File: config.mk
export PLATFORM = ihp-sg13g2
export DESIGN_NAME = coherence_ctrl_flat
export DESIGN_NICKNAME = d
export VERILOG_FILES = /design/src/rtl/cpu_types_pkg.sv /design/src/rtl/diaosi_types_pkg.sv /design/src/rtl/coherence_ctrl_if.sv /design/src/rtl/rr_arb2.sv /design/src/rtl/coherence_ctrl.sv /design/src/flat_wrapper.sv
export SDC_FILE = /design/constraint.sdc
export NUM_CORES = 1
export LEC_CHECK = 0
export ABC_AREA = 1
export BUFFER_PORTS_ARGS = -buffer_cell sg13g2_buf_2
export CAP_MARGIN = 20
export CORE_UTILIZATION = 32
export DETAILED_ROUTE_END_ITERATION = 16
export GPL_ROUTABILITY_DRIVEN = 1
export PLACE_DENSITY_LB_ADDON = 0.08
export SLEW_MARGIN = 10
export SYNTH_ARGS = -nofsm -noshare
export SYNTH_HDL_FRONTEND = slang
export SYNTH_SLANG_ARGS = --single-unit
File: constraint.sdc
create_clock -name CLK -period 1 [get_ports CLK]
set_input_delay 0.1 -clock CLK [delete_from_list [all_inputs] [get_ports CLK]]
set_output_delay 0.1 -clock CLK [all_outputs]
set_load 0.01 [all_outputs]
File: src/rtl/cpu_types_pkg.sv
// Shared CPU-side types: the RAM handshake state and the machine word.
package cpu_types_pkg;

  typedef logic [31:0] word_t;

  typedef enum logic [1:0] {
    FREE   = 2'd0,
    BUSY   = 2'd1,
    ACCESS = 2'd2,
    ERROR  = 2'd3
  } ramstate_t;

endpackage

File: src/rtl/diaosi_types_pkg.sv
// Coherence controller state encoding.
package diaosi_types_pkg;

  typedef enum logic [3:0] {
    IDLE   = 4'd0,
    WB1    = 4'd1,
    WB2    = 4'd2,
    SNOOP  = 4'd3,
    C2C1   = 4'd4,
    C2C2   = 4'd5,
    LD1    = 4'd6,
    LD2    = 4'd7,
    INV    = 4'd8,
    IFETCH = 4'd9
  } CcState_t;

endpackage

File: src/rtl/coherence_ctrl_if.sv
// Cache/RAM bus seen by the coherence controller; index of every per-core field = core.
interface coherence_ctrl_if #(parameter int CPUS = 2);

  logic [CPUS-1:0]                     dREN, dWEN, cctrans, ccwrite;
  cpu_types_pkg::word_t [CPUS-1:0]     daddr, dstore;
  logic [CPUS-1:0]                     dwait;
  cpu_types_pkg::word_t [CPUS-1:0]     dload;
  logic [CPUS-1:0]                     ccwait, ccinv;
  cpu_types_pkg::word_t [CPUS-1:0]     ccsnoopaddr;
  logic [CPUS-1:0]                     iREN, iwait;
  cpu_types_pkg::word_t [CPUS-1:0]     iaddr, iload;
  logic                                ramREN, ramWEN;
  cpu_types_pkg::word_t                ramaddr, ramstore, ramload;
  cpu_types_pkg::ramstate_t            ramstate;

  modport master (
    input  dREN, dWEN, cctrans, ccwrite, daddr, dstore, iREN, iaddr, ramload, ramstate,
    output dwait, dload, ccwait, ccinv, ccsnoopaddr, iwait, iload,
           ramREN, ramWEN, ramaddr, ramstore
  );

  modport slave (
    output dREN, dWEN, cctrans, ccwrite, daddr, dstore, iREN, iaddr, ramload, ramstate,
    input  dwait, dload, ccwait, ccinv, ccsnoopaddr, iwait, iload,
           ramREN, ramWEN, ramaddr, ramstore
  );

endinterface

File: src/rtl/rr_arb2.sv
// Two-requester round-robin grant. The pointer is loaded externally so that
// several instances can track one shared fairness history.
module rr_arb2 (
  input  logic       CLK,
  input  logic       RST,
  input  logic [1:0] req,
  input  logic       ptr_ld,
  input  logic       ptr_val,
  output logic       gnt,
  output logic       dual
);

  logic last_reg;

  always_ff @(posedge CLK) begin
    if (RST) begin
      last_reg <= 1'b0;
    end else if (ptr_ld) begin
      last_reg <= ptr_val;
    end
  end

  // A lone requester wins outright; a tie goes to the core not served last.
  assign dual = &req;
  assign gnt  = dual ? ~last_reg : req[1];

endmodule

File: src/rtl/coherence_ctrl.sv
// Bus/coherence controller for two cores: arbitrates dcache/icache block
// transfers onto one RAM port and sequences snoop/invalidate with the peer dcache.
module coherence_ctrl
  import cpu_types_pkg::*, diaosi_types_pkg::*;
#(
  parameter int CPUS = 2
) (
  input logic              CLK,
  input logic              RST,
  coherence_ctrl_if.master ccif
);

  CcState_t        state_reg, state_next;
  logic            g_reg, g_next;
  word_t           snp_addr_reg, snp_addr_next;
  logic [CPUS-1:0] dreq;
  logic            p, access;
  logic            d_gnt, d_dual, i_gnt, i_dual;
  logic            ptr_ld, ptr_val;

  for (genvar gi = 0; gi < CPUS; gi++) begin : g_dreq
    assign dreq[gi] = ccif.dREN[gi] | ccif.dWEN[gi] | ccif.cctrans[gi];
  end

  assign p      = ~g_reg;
  assign access = (ccif.ramstate == ACCESS);

  rr_arb2 u_darb (.CLK(CLK), .RST(RST), .req(dreq), .ptr_ld(ptr_ld), .ptr_val(ptr_val),
                  .gnt(d_gnt), .dual(d_dual));
  rr_arb2 u_iarb (.CLK(CLK), .RST(RST), .req(ccif.iREN), .ptr_ld(ptr_ld), .ptr_val(ptr_val),
                  .gnt(i_gnt), .dual(i_dual));

  always_ff @(posedge CLK) begin
    if (RST) begin
      state_reg    <= IDLE;
      g_reg        <= 1'b0;
      snp_addr_reg <= '0;
    end else begin
      state_reg    <= state_next;
      g_reg        <= g_next;
      snp_addr_reg <= snp_addr_next;
    end
  end

  always_comb begin
    state_next    = state_reg;
    g_next        = g_reg;
    snp_addr_next = snp_addr_reg;
    ptr_ld        = 1'b0;
    ptr_val       = 1'b0;
    case (state_reg)
      IDLE: begin
        // Any dcache traffic outranks instruction fetch.
        if (|dreq) begin
          g_next  = d_gnt;
          ptr_ld  = d_dual;
          ptr_val = d_gnt;
          if (ccif.dWEN[d_gnt]) begin
            state_next = WB1;
          end else begin
            snp_addr_next = ccif.daddr[d_gnt];
            state_next    = ccif.dREN[d_gnt] ? SNOOP : INV;
          end
        end else if (|ccif.iREN) begin
          g_next     = i_gnt;
          ptr_ld     = i_dual;
          ptr_val    = i_gnt;
          state_next = IFETCH;
        end
      end
      WB1:    if (access) state_next = WB2;
      WB2:    if (access) state_next = IDLE;
      SNOOP:  if (ccif.cctrans[p]) state_next = ccif.ccwrite[p] ? C2C1 : LD1;
      C2C1:   if (access) state_next = C2C2;
      C2C2:   if (access) state_next = IDLE;
      LD1:    if (access) state_next = LD2;
      LD2:    if (access) state_next = IDLE;
      INV:    if (ccif.cctrans[p]) state_next = IDLE;
      IFETCH: if (access) state_next = IDLE;
      default: state_next = IDLE;
    endcase
  end

  always_comb begin
    ccif.dwait       = '1;
    ccif.iwait       = '1;
    ccif.ccwait      = '0;
    ccif.ccinv       = '0;
    ccif.ccsnoopaddr = '0;
    ccif.dload       = '0;
    ccif.iload       = '0;
    ccif.ramREN      = 1'b0;
    ccif.ramWEN      = 1'b0;
    ccif.ramaddr     = '0;
    ccif.ramstore    = '0;
    case (state_reg)
      WB1, WB2: begin
        ccif.ramWEN       = 1'b1;
        ccif.ramaddr      = ccif.daddr[g_reg];
        ccif.ramstore     = ccif.dstore[g_reg];
        ccif.dwait[g_reg] = ~access;
      end
      SNOOP: begin
        ccif.ccwait[p]      = 1'b1;
        ccif.ccsnoopaddr[p] = snp_addr_reg;
      end
      C2C1, C2C2: begin
        // Dirty peer block goes to the requester and to RAM in the same beat.
        ccif.ramWEN       = 1'b1;
        ccif.ramaddr      = ccif.daddr[p];
        ccif.ramstore     = ccif.dstore[p];
        ccif.dload[g_reg] = ccif.dstore[p];
        ccif.dwait[p]     = ~access;
        ccif.dwait[g_reg] = ~access;
      end
      LD1, LD2: begin
        ccif.ramREN       = 1'b1;
        ccif.ramaddr      = ccif.daddr[g_reg];
        ccif.dload[g_reg] = ccif.ramload;
        ccif.dwait[g_reg] = ~access;
      end
      INV: begin
        ccif.ccwait[p]      = 1'b1;
        ccif.ccinv[p]       = 1'b1;
        ccif.ccsnoopaddr[p] = snp_addr_reg;
      end
      IFETCH: begin
        ccif.ramREN       = 1'b1;
        ccif.ramaddr      = ccif.iaddr[g_reg];
        ccif.iload[g_reg] = ccif.ramload;
        ccif.iwait[g_reg] = ~access;
      end
      default: ;
    endcase
  end

endmodule

File: src/flat_wrapper.sv
// flat-port wrapper written by rule: the top's interface ports become plain ports
module coherence_ctrl_flat import cpu_types_pkg::*, diaosi_types_pkg::*;
#(
  parameter int CPUS = 2
)
  (CLK, RST, ccif_dREN, ccif_dWEN, ccif_cctrans, ccif_ccwrite, ccif_daddr, ccif_dstore, ccif_iREN, ccif_iaddr, ccif_ramload, ccif_ramstate, ccif_dwait, ccif_dload, ccif_ccwait, ccif_ccinv, ccif_ccsnoopaddr, ccif_iwait, ccif_iload, ccif_ramREN, ccif_ramWEN, ccif_ramaddr, ccif_ramstore);
  coherence_ctrl_if #(.CPUS(CPUS)) ccif_i ();
  input logic CLK;
  input logic RST;
  input wire logic [$bits(ccif_i.dREN)-1:0] ccif_dREN;
  input wire logic [$bits(ccif_i.dWEN)-1:0] ccif_dWEN;
  input wire logic [$bits(ccif_i.cctrans)-1:0] ccif_cctrans;
  input wire logic [$bits(ccif_i.ccwrite)-1:0] ccif_ccwrite;
  input wire logic [$bits(ccif_i.daddr)-1:0] ccif_daddr;
  input wire logic [$bits(ccif_i.dstore)-1:0] ccif_dstore;
  input wire logic [$bits(ccif_i.iREN)-1:0] ccif_iREN;
  input wire logic [$bits(ccif_i.iaddr)-1:0] ccif_iaddr;
  input wire logic [$bits(ccif_i.ramload)-1:0] ccif_ramload;
  input wire logic [$bits(ccif_i.ramstate)-1:0] ccif_ramstate;
  output wire logic [$bits(ccif_i.dwait)-1:0] ccif_dwait;
  output wire logic [$bits(ccif_i.dload)-1:0] ccif_dload;
  output wire logic [$bits(ccif_i.ccwait)-1:0] ccif_ccwait;
  output wire logic [$bits(ccif_i.ccinv)-1:0] ccif_ccinv;
  output wire logic [$bits(ccif_i.ccsnoopaddr)-1:0] ccif_ccsnoopaddr;
  output wire logic [$bits(ccif_i.iwait)-1:0] ccif_iwait;
  output wire logic [$bits(ccif_i.iload)-1:0] ccif_iload;
  output wire logic [$bits(ccif_i.ramREN)-1:0] ccif_ramREN;
  output wire logic [$bits(ccif_i.ramWEN)-1:0] ccif_ramWEN;
  output wire logic [$bits(ccif_i.ramaddr)-1:0] ccif_ramaddr;
  output wire logic [$bits(ccif_i.ramstore)-1:0] ccif_ramstore;
  assign ccif_i.dREN = ccif_dREN;
  assign ccif_i.dWEN = ccif_dWEN;
  assign ccif_i.cctrans = ccif_cctrans;
  assign ccif_i.ccwrite = ccif_ccwrite;
  assign ccif_i.daddr = ccif_daddr;
  assign ccif_i.dstore = ccif_dstore;
  assign ccif_i.iREN = ccif_iREN;
  assign ccif_i.iaddr = ccif_iaddr;
  assign ccif_i.ramload = ccif_ramload;
  assign ccif_i.ramstate = ccif_ramstate;
  assign ccif_dwait = ccif_i.dwait;
  assign ccif_dload = ccif_i.dload;
  assign ccif_ccwait = ccif_i.ccwait;
  assign ccif_ccinv = ccif_i.ccinv;
  assign ccif_ccsnoopaddr = ccif_i.ccsnoopaddr;
  assign ccif_iwait = ccif_i.iwait;
  assign ccif_iload = ccif_i.iload;
  assign ccif_ramREN = ccif_i.ramREN;
  assign ccif_ramWEN = ccif_i.ramWEN;
  assign ccif_ramaddr = ccif_i.ramaddr;
  assign ccif_ramstore = ccif_i.ramstore;
  coherence_ctrl #(.CPUS(CPUS)) u_core (.CLK(CLK), .RST(RST), .ccif(ccif_i));
endmodule
==> out/qor.log, run 1 <==
qor: sta.max_clock_freq 0.743 GHz
qor: floorplan.core_region_area 0.0334 mm²
qor: min_path.timing.hold.worst.class in -> reg
qor: floorplan.core.rowCount 48
qor: sta.timing_hold_violations_final 0
qor: clock_tree.clock_sinks 38
qor: setup_path.start_kind flop
qor: global_routing.gr-usage-metal4 0.446%
qor: pwr.seqPwrFrac 18.2%
qor: placement.dpl.hpwl 45.1 mm
qor: setup_path.crit_arrival 1.25 ns
qor: layout.synthToLayoutAreaGrowth 91.5%
qor: synthesis.compound_gate_fraction_of_synth_area 22.4%
qor: route.vias_per_cell 5.65
qor: global_routing.grtUsagemetal3 21.5%
qor: global_routing.grt_overflow 0
qor: placement.dp_slack -0.352 ns
qor: setup_path.cp.required 0.90 ns
qor: global_routing.global_route.usage.total 13.5%
qor: sta.report.final.slew_viol_count 0
qor: synthesis.synth.top_cell.area_share 17.1%
qor: synthesis.synth.yosys.warnings 1
qor: synthesis.synthesis.instances 1062
qor: sta.period_needed 1.35 ns
qor: global_routing.grt_most_used_layer Metal2
qor: global_routing.grt_pass1_vias 9912
qor: layout.largest_register_ff_count 32
qor: global_routing.antenna_violations_before_repair 0
qor: layout.post_route_cells_drive_above_1_share 52.8%
qor: clock_tree.cts_max_path_buffers 2
qor: route.antenna_violating_nets_post_route 0
qor: layout.n_antenna_cell 0
qor: setup_path.worstSetupEndpointType output pin
qor: sta.fin_hold_ws 0.167 ns
qor: pwr.intPower 10600 µW
qor: setup_path.criticalPathCategory reg -> out
qor: setup_path.timing.critical_path.slowest_stage_cell sg13g2_dfrbpq_1
qor: sta.setup_viol 302
qor: outcome.outcome complete, but fails checks
qor: outcome.failed_checks negative setup slack
qor: synthesis.synth_top_cells_by_area sg13g2_dfrbpq_1 17%, sg13g2_nand2_1 15%, sg13g2_nor2_1 12%
qor: setup_path.critPathTopFamily buffers and inverters
qor: pwr.p_leak 0.982 µW
qor: setup_path.cp_cell_sequence inv_2, nor2_2, inv_2, nor2_2, inv_2, nor2_2, buf_2, buf_2, o21ai_1, o21ai_1, buf_2
qor: floorplan.taps 0
qor: setup_path.slowest_delay 0.19 ns
qor: floorplan.die-area 0.0482 mm²
qor: route.avgRoutedWirePerCell 29.5 µm
qor: setup_path.cp.buffers_inverters 6
qor: layout.non_filler_cells_final 1789
qor: placement.place_congestion 0.678
qor: synthesis.synthesis.area_per_instance 10.3 µm²
qor: floorplan.count_of_boundary_i_o_pins 504
qor: route.first_iter_violations 662
qor: synthesis.synth_xor_xnor_area_share 0%
qor: synthesis.ys_seq_area_share 17.1%
qor: floorplan.die-height 220 µm
qor: sta.worst_slack -0.345 ns
qor: pwr.max-vdd-ir-drop 0.0160 V
qor: floorplan.initial_utilization 32.6%
qor: pwr.pwr-share-clk 6.4%
qor: synthesis.muxShareOfSynthArea 0%
qor: synthesis.synth_comb_area_leader simple AND/OR/NAND/NOR gates
qor: sta.rsz0062_at_grt true
qor: floorplan.die-width 220 µm
qor: run.drv_cap 0
qor: pwr.power.density 842 mW/mm²
qor: synthesis.synthesis.area 0.0109 mm²
qor: sta.tightestPinTransition 0.203 ns
qor: pwr.switchingPower 7010 µW
qor: global_routing.grt_max_degree 9
qor: global_routing.first_pass_grt_wire_length 73.2 mm
qor: clock_tree.htree_levels 3
qor: route.drc 0
qor: synthesis.synth_simple_gate_area_share 49.2%
qor: clock_tree.cts.clk_slew.worst_paths 0.03 ns
qor: setup_path.cp_max_fo 7
qor: global_routing.global_route.usage.metal2 33.2%
qor: pwr.fin_total_pwr 17600 µW
qor: placement.placed_cells 1738
qor: route.drt-total-wl 52.8 mm
qor: synthesis.synth.distinct_cells 25
qor: clock_tree.clockRootBuffer sg13g2_buf_8
qor: synthesis.yosysTopAreaCell sg13g2_dfrbpq_1
qor: sta.final_min_period_over_clock_period 135%
qor: clock_tree.cts_tree built
qor: sta.fanout_violations 0
qor: sta.slew_headroom 91.9%
qor: clock_tree.clock_latency 0.18 ns
qor: synthesis.ys_seq_elements 38
qor: route.number_of_detailed_route_iterations_in_the_first_pass 5
qor: placement.portBuffers 503
qor: layout.finish.net_count 2027
qor: route.vias 10100
qor: pwr.comb_power_share 75.4%
qor: pwr.power.switching_fraction 39.8%
qor: clock_tree.tritoncts.num_buffers 9
qor: sta.setup_skew 0.00556 ns
==> final timing paths <==
kind	endpoint	cells after the start	from	slack, ns
worst max-delay path	ccif_ramaddr[28]	11	u_core.state_reg[2]	-0.35
worst min-delay path	u_core.u_darb.last_reg	2	RST	0.17
worst max register to register	u_core.snp_addr_reg[18]	9	u_core.state_reg[1]	-0.20
worst min register to register	u_core.snp_addr_reg[27]	2	u_core.snp_addr_reg[27]	0.31
==> synth_stat cells <==
cell type,number
sg13g2_buf_8,8
sg13g2_nor3_2,21
sg13g2_nor2_1,179
sg13g2_nand2_1,223
sg13g2_o21ai_1,121
sg13g2_nor2b_2,30
sg13g2_nand2b_1,52
sg13g2_a221oi_1,51
sg13g2_buf_4,9
sg13g2_a21oi_1,64
sg13g2_nand3_1,53
sg13g2_inv_1,47
sg13g2_buf_2,34
sg13g2_nor3_1,11
sg13g2_inv_2,6
sg13g2_inv_4,1
sg13g2_a22oi_1,1
sg13g2_dfrbpq_1,38
sg13g2_buf_1,40
sg13g2_nor2_2,7
sg13g2_nor2b_1,55
sg13g2_tiehi,1
sg13g2_a21o_1,1
sg13g2_nand2_2,8
sg13g2_and2_1,1
==> logic make-up (layout without fill, tap and decap cells) <==
| logic type | count (synthesis) | after routing |
|---|---|---|
| flip-flops | 38 | 38 |
| AND/OR/NAND/NOR | 640 | 640 |
| AO/OA/AOI/OAI | 238 | 238 |
| other | 1 | 38 |
| buffers and inverters | 145 | 835 |
==> cell usage in the layout, fill, tap and decap left out, types with 53 or more instances in the layout <==
cell / count
sg13g2_buf_2: 543
sg13g2_nand3_1: 53
sg13g2_nand2_1: 153
sg13g2_nor2_2: 99
sg13g2_a21oi_1: 61
sg13g2_o21ai_1: 121
sg13g2_nand2_2: 78
sg13g2_buf_1: 93
sg13g2_buf_8: 81
sg13g2_nor2_1: 87
==> per-stage QoR <==
stage | cell area, µm² | util, % | TNS, ns
6_report | 20900 | 62.5 | -72.38
5_1_grt | 20900 | 62.5 | -97.84
4_1_cts | 18900 | 56.6 | -73.92
3_5_place_dp | 17800 | 53.1 | -39.35
3_3_place_gp | 17800 | 53.1 | -34.08
2_1_floorplan | 11300 | - | -1.18
==> routing by layer <==
layer / vias up / wire length [µm]
Metal1: 4951 / -
Metal2: 4734 / 26600
Metal3: 430 / 23200
Metal5: - / 0
Metal4: 0 / 3030
==> layout make-up <==
type / count / area [µm²]
timing repair buffer: 770 / 9680
tie: 38 / 276
fill: 1910 / 12600
multi-input combinational: 878 / 8480
clock buffer: 9 / 212
sequential: 38 / 1870
inverter: 54 / 363
clock inverter: 2 / 10.9
==> power groups by stage <==
stage | logic (µW) | clock network, µW | registers, µW
after global routing | 14200 | 1210 | 3250
after global placement | 10700 | 0 | 3160
after floorplan | 5700 | 0 | 3080
after CTS | 11500 | 1150 | 3160
after detailed placement | 10800 | 0 | 3170
final | 13300 | 1120 | 3200
==> repair_timing <==
action / in CTS / in global routing
resized for setup: 131 / 234
setup endpoints to repair: 303 / 304
hold buffers: 0 / 0
endpoints found under the hold margin: 0 / 0
setup buffers: 16 / 29
pin swaps: 30 / 32
No activity file was read; power rests on OpenSTA's default activity.
==> run 2, diff against run 1 <==
GPL_TIMING_DRIVEN = 0   (was default)
clock period = 1.3 ns   (was 1 ns; I/O delays follow)
==> run 2 against run 1 <==
Against the previous run: the run still ends with negative setup slack unresolved; global-route usage is 2.4 points higher; power is 19% lower; non-clock buffer count is 7 lower; worst hold slack better by 0.066 ns; core utilization is 1.7 points higher; count of clock-buffer cells in the layout stayed put; clock skew is 0.0019 ns higher; largest cell class unchanged.
==> out/qor.log, run 2 (synthesis results as in run 1) <==
qor: outcome.outcome complete, but fails checks
qor: outcome.failed_checks negative setup slack
qor: layout.n_antenna_cell 0 [unchanged]
qor: setup_path.worstSetupStartpoint u_core.state_reg[1]
qor: pwr.pwr-share-clk 6.2% [-0.2 points]
qor: route.vias_per_cell 5.91 [+4.4%]
qor: route.drt-total-wl 61.8 mm [+17%]
qor: route.drc 0 [unchanged]
qor: global_routing.first_pass_grt_wire_length 83.2 mm [+14%]
qor: pwr.max-vdd-ir-drop 0.0210 V [+31%]
qor: sta.tightestPinTransition 0.308 ns [+0.105 ns]
qor: setup_path.launch_point_of_the_worst_reg_to_reg_path u_core.state_reg[1]
qor: layout.most-common-layout-cells 544 x sg13g2_buf_2, 124 x sg13g2_nand2_1, 124 x sg13g2_nor2_1
qor: floorplan.core.rowCount 48 [unchanged]
qor: sta.final_min_period_over_clock_period 125%
qor: global_routing.global_route.usage.total 15.9% [+2.4 points]
qor: placement.place_congestion 0.693 [+2.2%]
qor: sta.max_clock_freq 0.613 GHz
qor: placement.portBuffers 502 [-0.20%]
qor: sta.timing_hold_violations_final 0 [unchanged]
qor: min_path.timing.hold.worst_path_depth 2 [unchanged]
qor: clock_tree.cts_max_path_buffers 2 [unchanged]
qor: global_routing.grt_pass1_vias 10100 [+2.2%]
qor: sta.setup_skew 0.00743 ns [+0.00187 ns]
qor: route.avgRoutedWirePerCell 34.7 µm [+18%]
qor: clock_tree.tritoncts.num_buffers 9 [unchanged]
qor: floorplan.die-height 220 µm [unchanged]
qor: setup_path.cp.required 1.17 ns [+0.27 ns]
qor: clock_tree.clockRootBuffer sg13g2_buf_8
qor: setup_path.worst_setup_path_end ccif_ramaddr[16]
qor: clock_tree.clock_sinks 38 [unchanged]
qor: sta.worst_slack -0.330 ns [+0.0147 ns]
qor: pwr.power.density 662 mW/mm² [-21%]
qor: layout.synthToLayoutAreaGrowth 96.7%
qor: min_path.hold_start RST
qor: layout.post_route_cells_drive_above_1_share 53.1% [+0.38 points]
qor: setup_path.criticalPathCategory reg -> out
qor: sta.period_needed 1.63 ns
qor: setup_path.worstSetupEndpointType output pin
qor: route.antenna_violating_nets_post_route 0 [unchanged]
qor: placement.dpl_cell_area 0.0164 mm² [-7.9%]
qor: route.first_iter_violations 907 [+37%]
qor: global_routing.grt_overflow 0 [unchanged]
qor: clock_tree.cts.clk_slew.worst_paths 0.03 ns [about the same]
qor: floorplan.taps 0 [unchanged]
qor: route.metal2_length 30.4 mm [+14%]
qor: sta.setup_viol 247 [-18%]
qor: floorplan.count_of_boundary_i_o_pins 504 [unchanged]
qor: floorplan.die-area 0.0482 mm² [unchanged]
qor: sta.report.final.slew_viol_count 0 [unchanged]
qor: global_routing.grt_max_degree 9 [unchanged]
qor: floorplan.die-width 220 µm [unchanged]
qor: route.dr_wl_metal4 4.12 mm [+36%]
qor: setup_path.start_kind flop
qor: run.drv_cap 0 [unchanged]
qor: setup_path.cp_max_fo 8 [+1]
qor: global_routing.antenna_violations_before_repair 0 [unchanged]
qor: clock_tree.htree_levels 3 [unchanged]
qor: setup_path.timing.reg2reg.setup_slack -0.02 ns [+0.18 ns]
qor: setup_path.worst_r2r_path_depth 10 [+1]
qor: pwr.fin_total_pwr 14200 µW [-19%]
qor: pwr.p_leak 0.968 µW [-1.4%]
qor: floorplan.initial_utilization 32.6% [unchanged]
qor: pwr.seqPwrFrac 17.2% [-1.0 points]
qor: pwr.power.switching_fraction 41.4% [+1.5 points]
qor: layout.fillCellCount 1890 [-1.0%]
qor: sta.fanout_violations 0 [unchanged]
qor: clock_tree.cts_hold_buffers 0 [unchanged]
qor: pwr.comb_power_share 76.6% [+1.2 points]
qor: layout.finish.net_count 2020 [-0.35%]
qor: route.number_of_detailed_route_iterations_in_the_first_pass 4 [-1]
qor: layout.mostFrequentLayoutCell sg13g2_buf_2
qor: placement.dpl.hpwl 51.4 mm [+14%]
qor: layout.largest_register_ff_count 32 [unchanged]
qor: clock_tree.cts_tree built
qor: pwr.switchingPower 5880 µW [-16%]
qor: route.vias 10500 [+4.0%]
qor: route.detailroute.wirelength.metal3 27.2 mm [+17%]
qor: layout.final_area 0.0214 mm² [+2.7%]
qor: sta.slew_headroom 87.7% [-4.2 points]
qor: floorplan.core_region_area 0.0334 mm² [unchanged]
qor: setup_path.r2r-end u_core.snp_addr_reg[16]
qor: pwr.intPower 8330 µW [-21%]
qor: clock_tree.clock_latency 0.18 ns [about the same]
qor: setup_path.crit_arrival 1.50 ns [+0.25 ns]
qor: sta.rsz0062_at_grt true
qor: min_path.timing.hold.worst.class in -> reg
-- run 2: final cells by class --
class	count	area (µm²)	area share (%)
sequential	38	1870	8.71
multi-input combinational	878	8390	39.1
timing repair buffer	677	8370	39.0
tie	38	276	1.29
clock inverter	2	10.9	0.0508
buffer	86	1950	9.08
clock buffer	9	212	0.990
inverter	54	377	1.76
-- run 2: worst max-delay path, cell delays in order (launching register included) --
cell and delay, ns:
sg13g2_dfrbpq_1 0.18, sg13g2_buf_8 0.08, sg13g2_nor2_2 0.09, sg13g2_nor2_2 0.06
sg13g2_nand2_2 0.05, sg13g2_nand2_2 0.09, sg13g2_buf_8 0.10, sg13g2_buf_16 0.08
sg13g2_buf_16 0.07, sg13g2_buf_16 0.08, sg13g2_a221oi_1 0.20, sg13g2_o21ai_1 0.13
sg13g2_buf_2 0.11
-- run 2: worst min path at each step --
stage / endpoint / slack (ns)
global route: u_core.snp_addr_reg[21] / 0.23
finish: u_core.snp_addr_reg[21] / 0.23
CTS: u_core.snp_addr_reg[21] / 0.21
global placement: u_core.snp_addr_reg[12] / 0.30
floorplan: u_core.snp_addr_reg[11] / 0.29
detailed placement: u_core.snp_addr_reg[16] / 0.31
-- run 2: timing repair --
item / in CTS / in global routing
endpoints found under the setup margin: 297 / 296
gates resized for setup: 450 / 148
endpoints found under the hold margin: 0 / 0
pin swaps: 47 / 89
setup buffers: 80 / 32
-- run 2: metal layers --
layer   track usage [%]  up-vias  share of wire [%]
Metal5            0.174        -               0.28
Metal4            0.947        6                6.7
Metal3             25.0      511                 44
Metal2             38.8     5053                 49
Metal1                -     4953                  -
-- run 2: power groups by stage --
stage                     clock (µW)  sequential (µW)  combinational (µW)
final                            882             2440               10900
after global routing             933             2470               11500
after CTS                        884             2440                9940
after detailed placement           0             2430                7510
after global placement             0             2420                7090
after floorplan                    0             2370                4260
-- run 2: per-stage QoR --
stage	utilization, %	worst slack, ns	cells	TNS [ns]	hold WS, ns
final	64.1	-0.330	1782	-36.14	0.233
after global routing	64.1	-0.405	1782	-57.99	0.228
after CTS	60.1	-0.224	1772	-23.75	0.211
after detailed placement	48.9	-0.609	1688	-81.10	0.306
after global placement	47.0	-0.133	1601	-6.38	0.303
after floorplan	-	0.230	1099	0	0.289
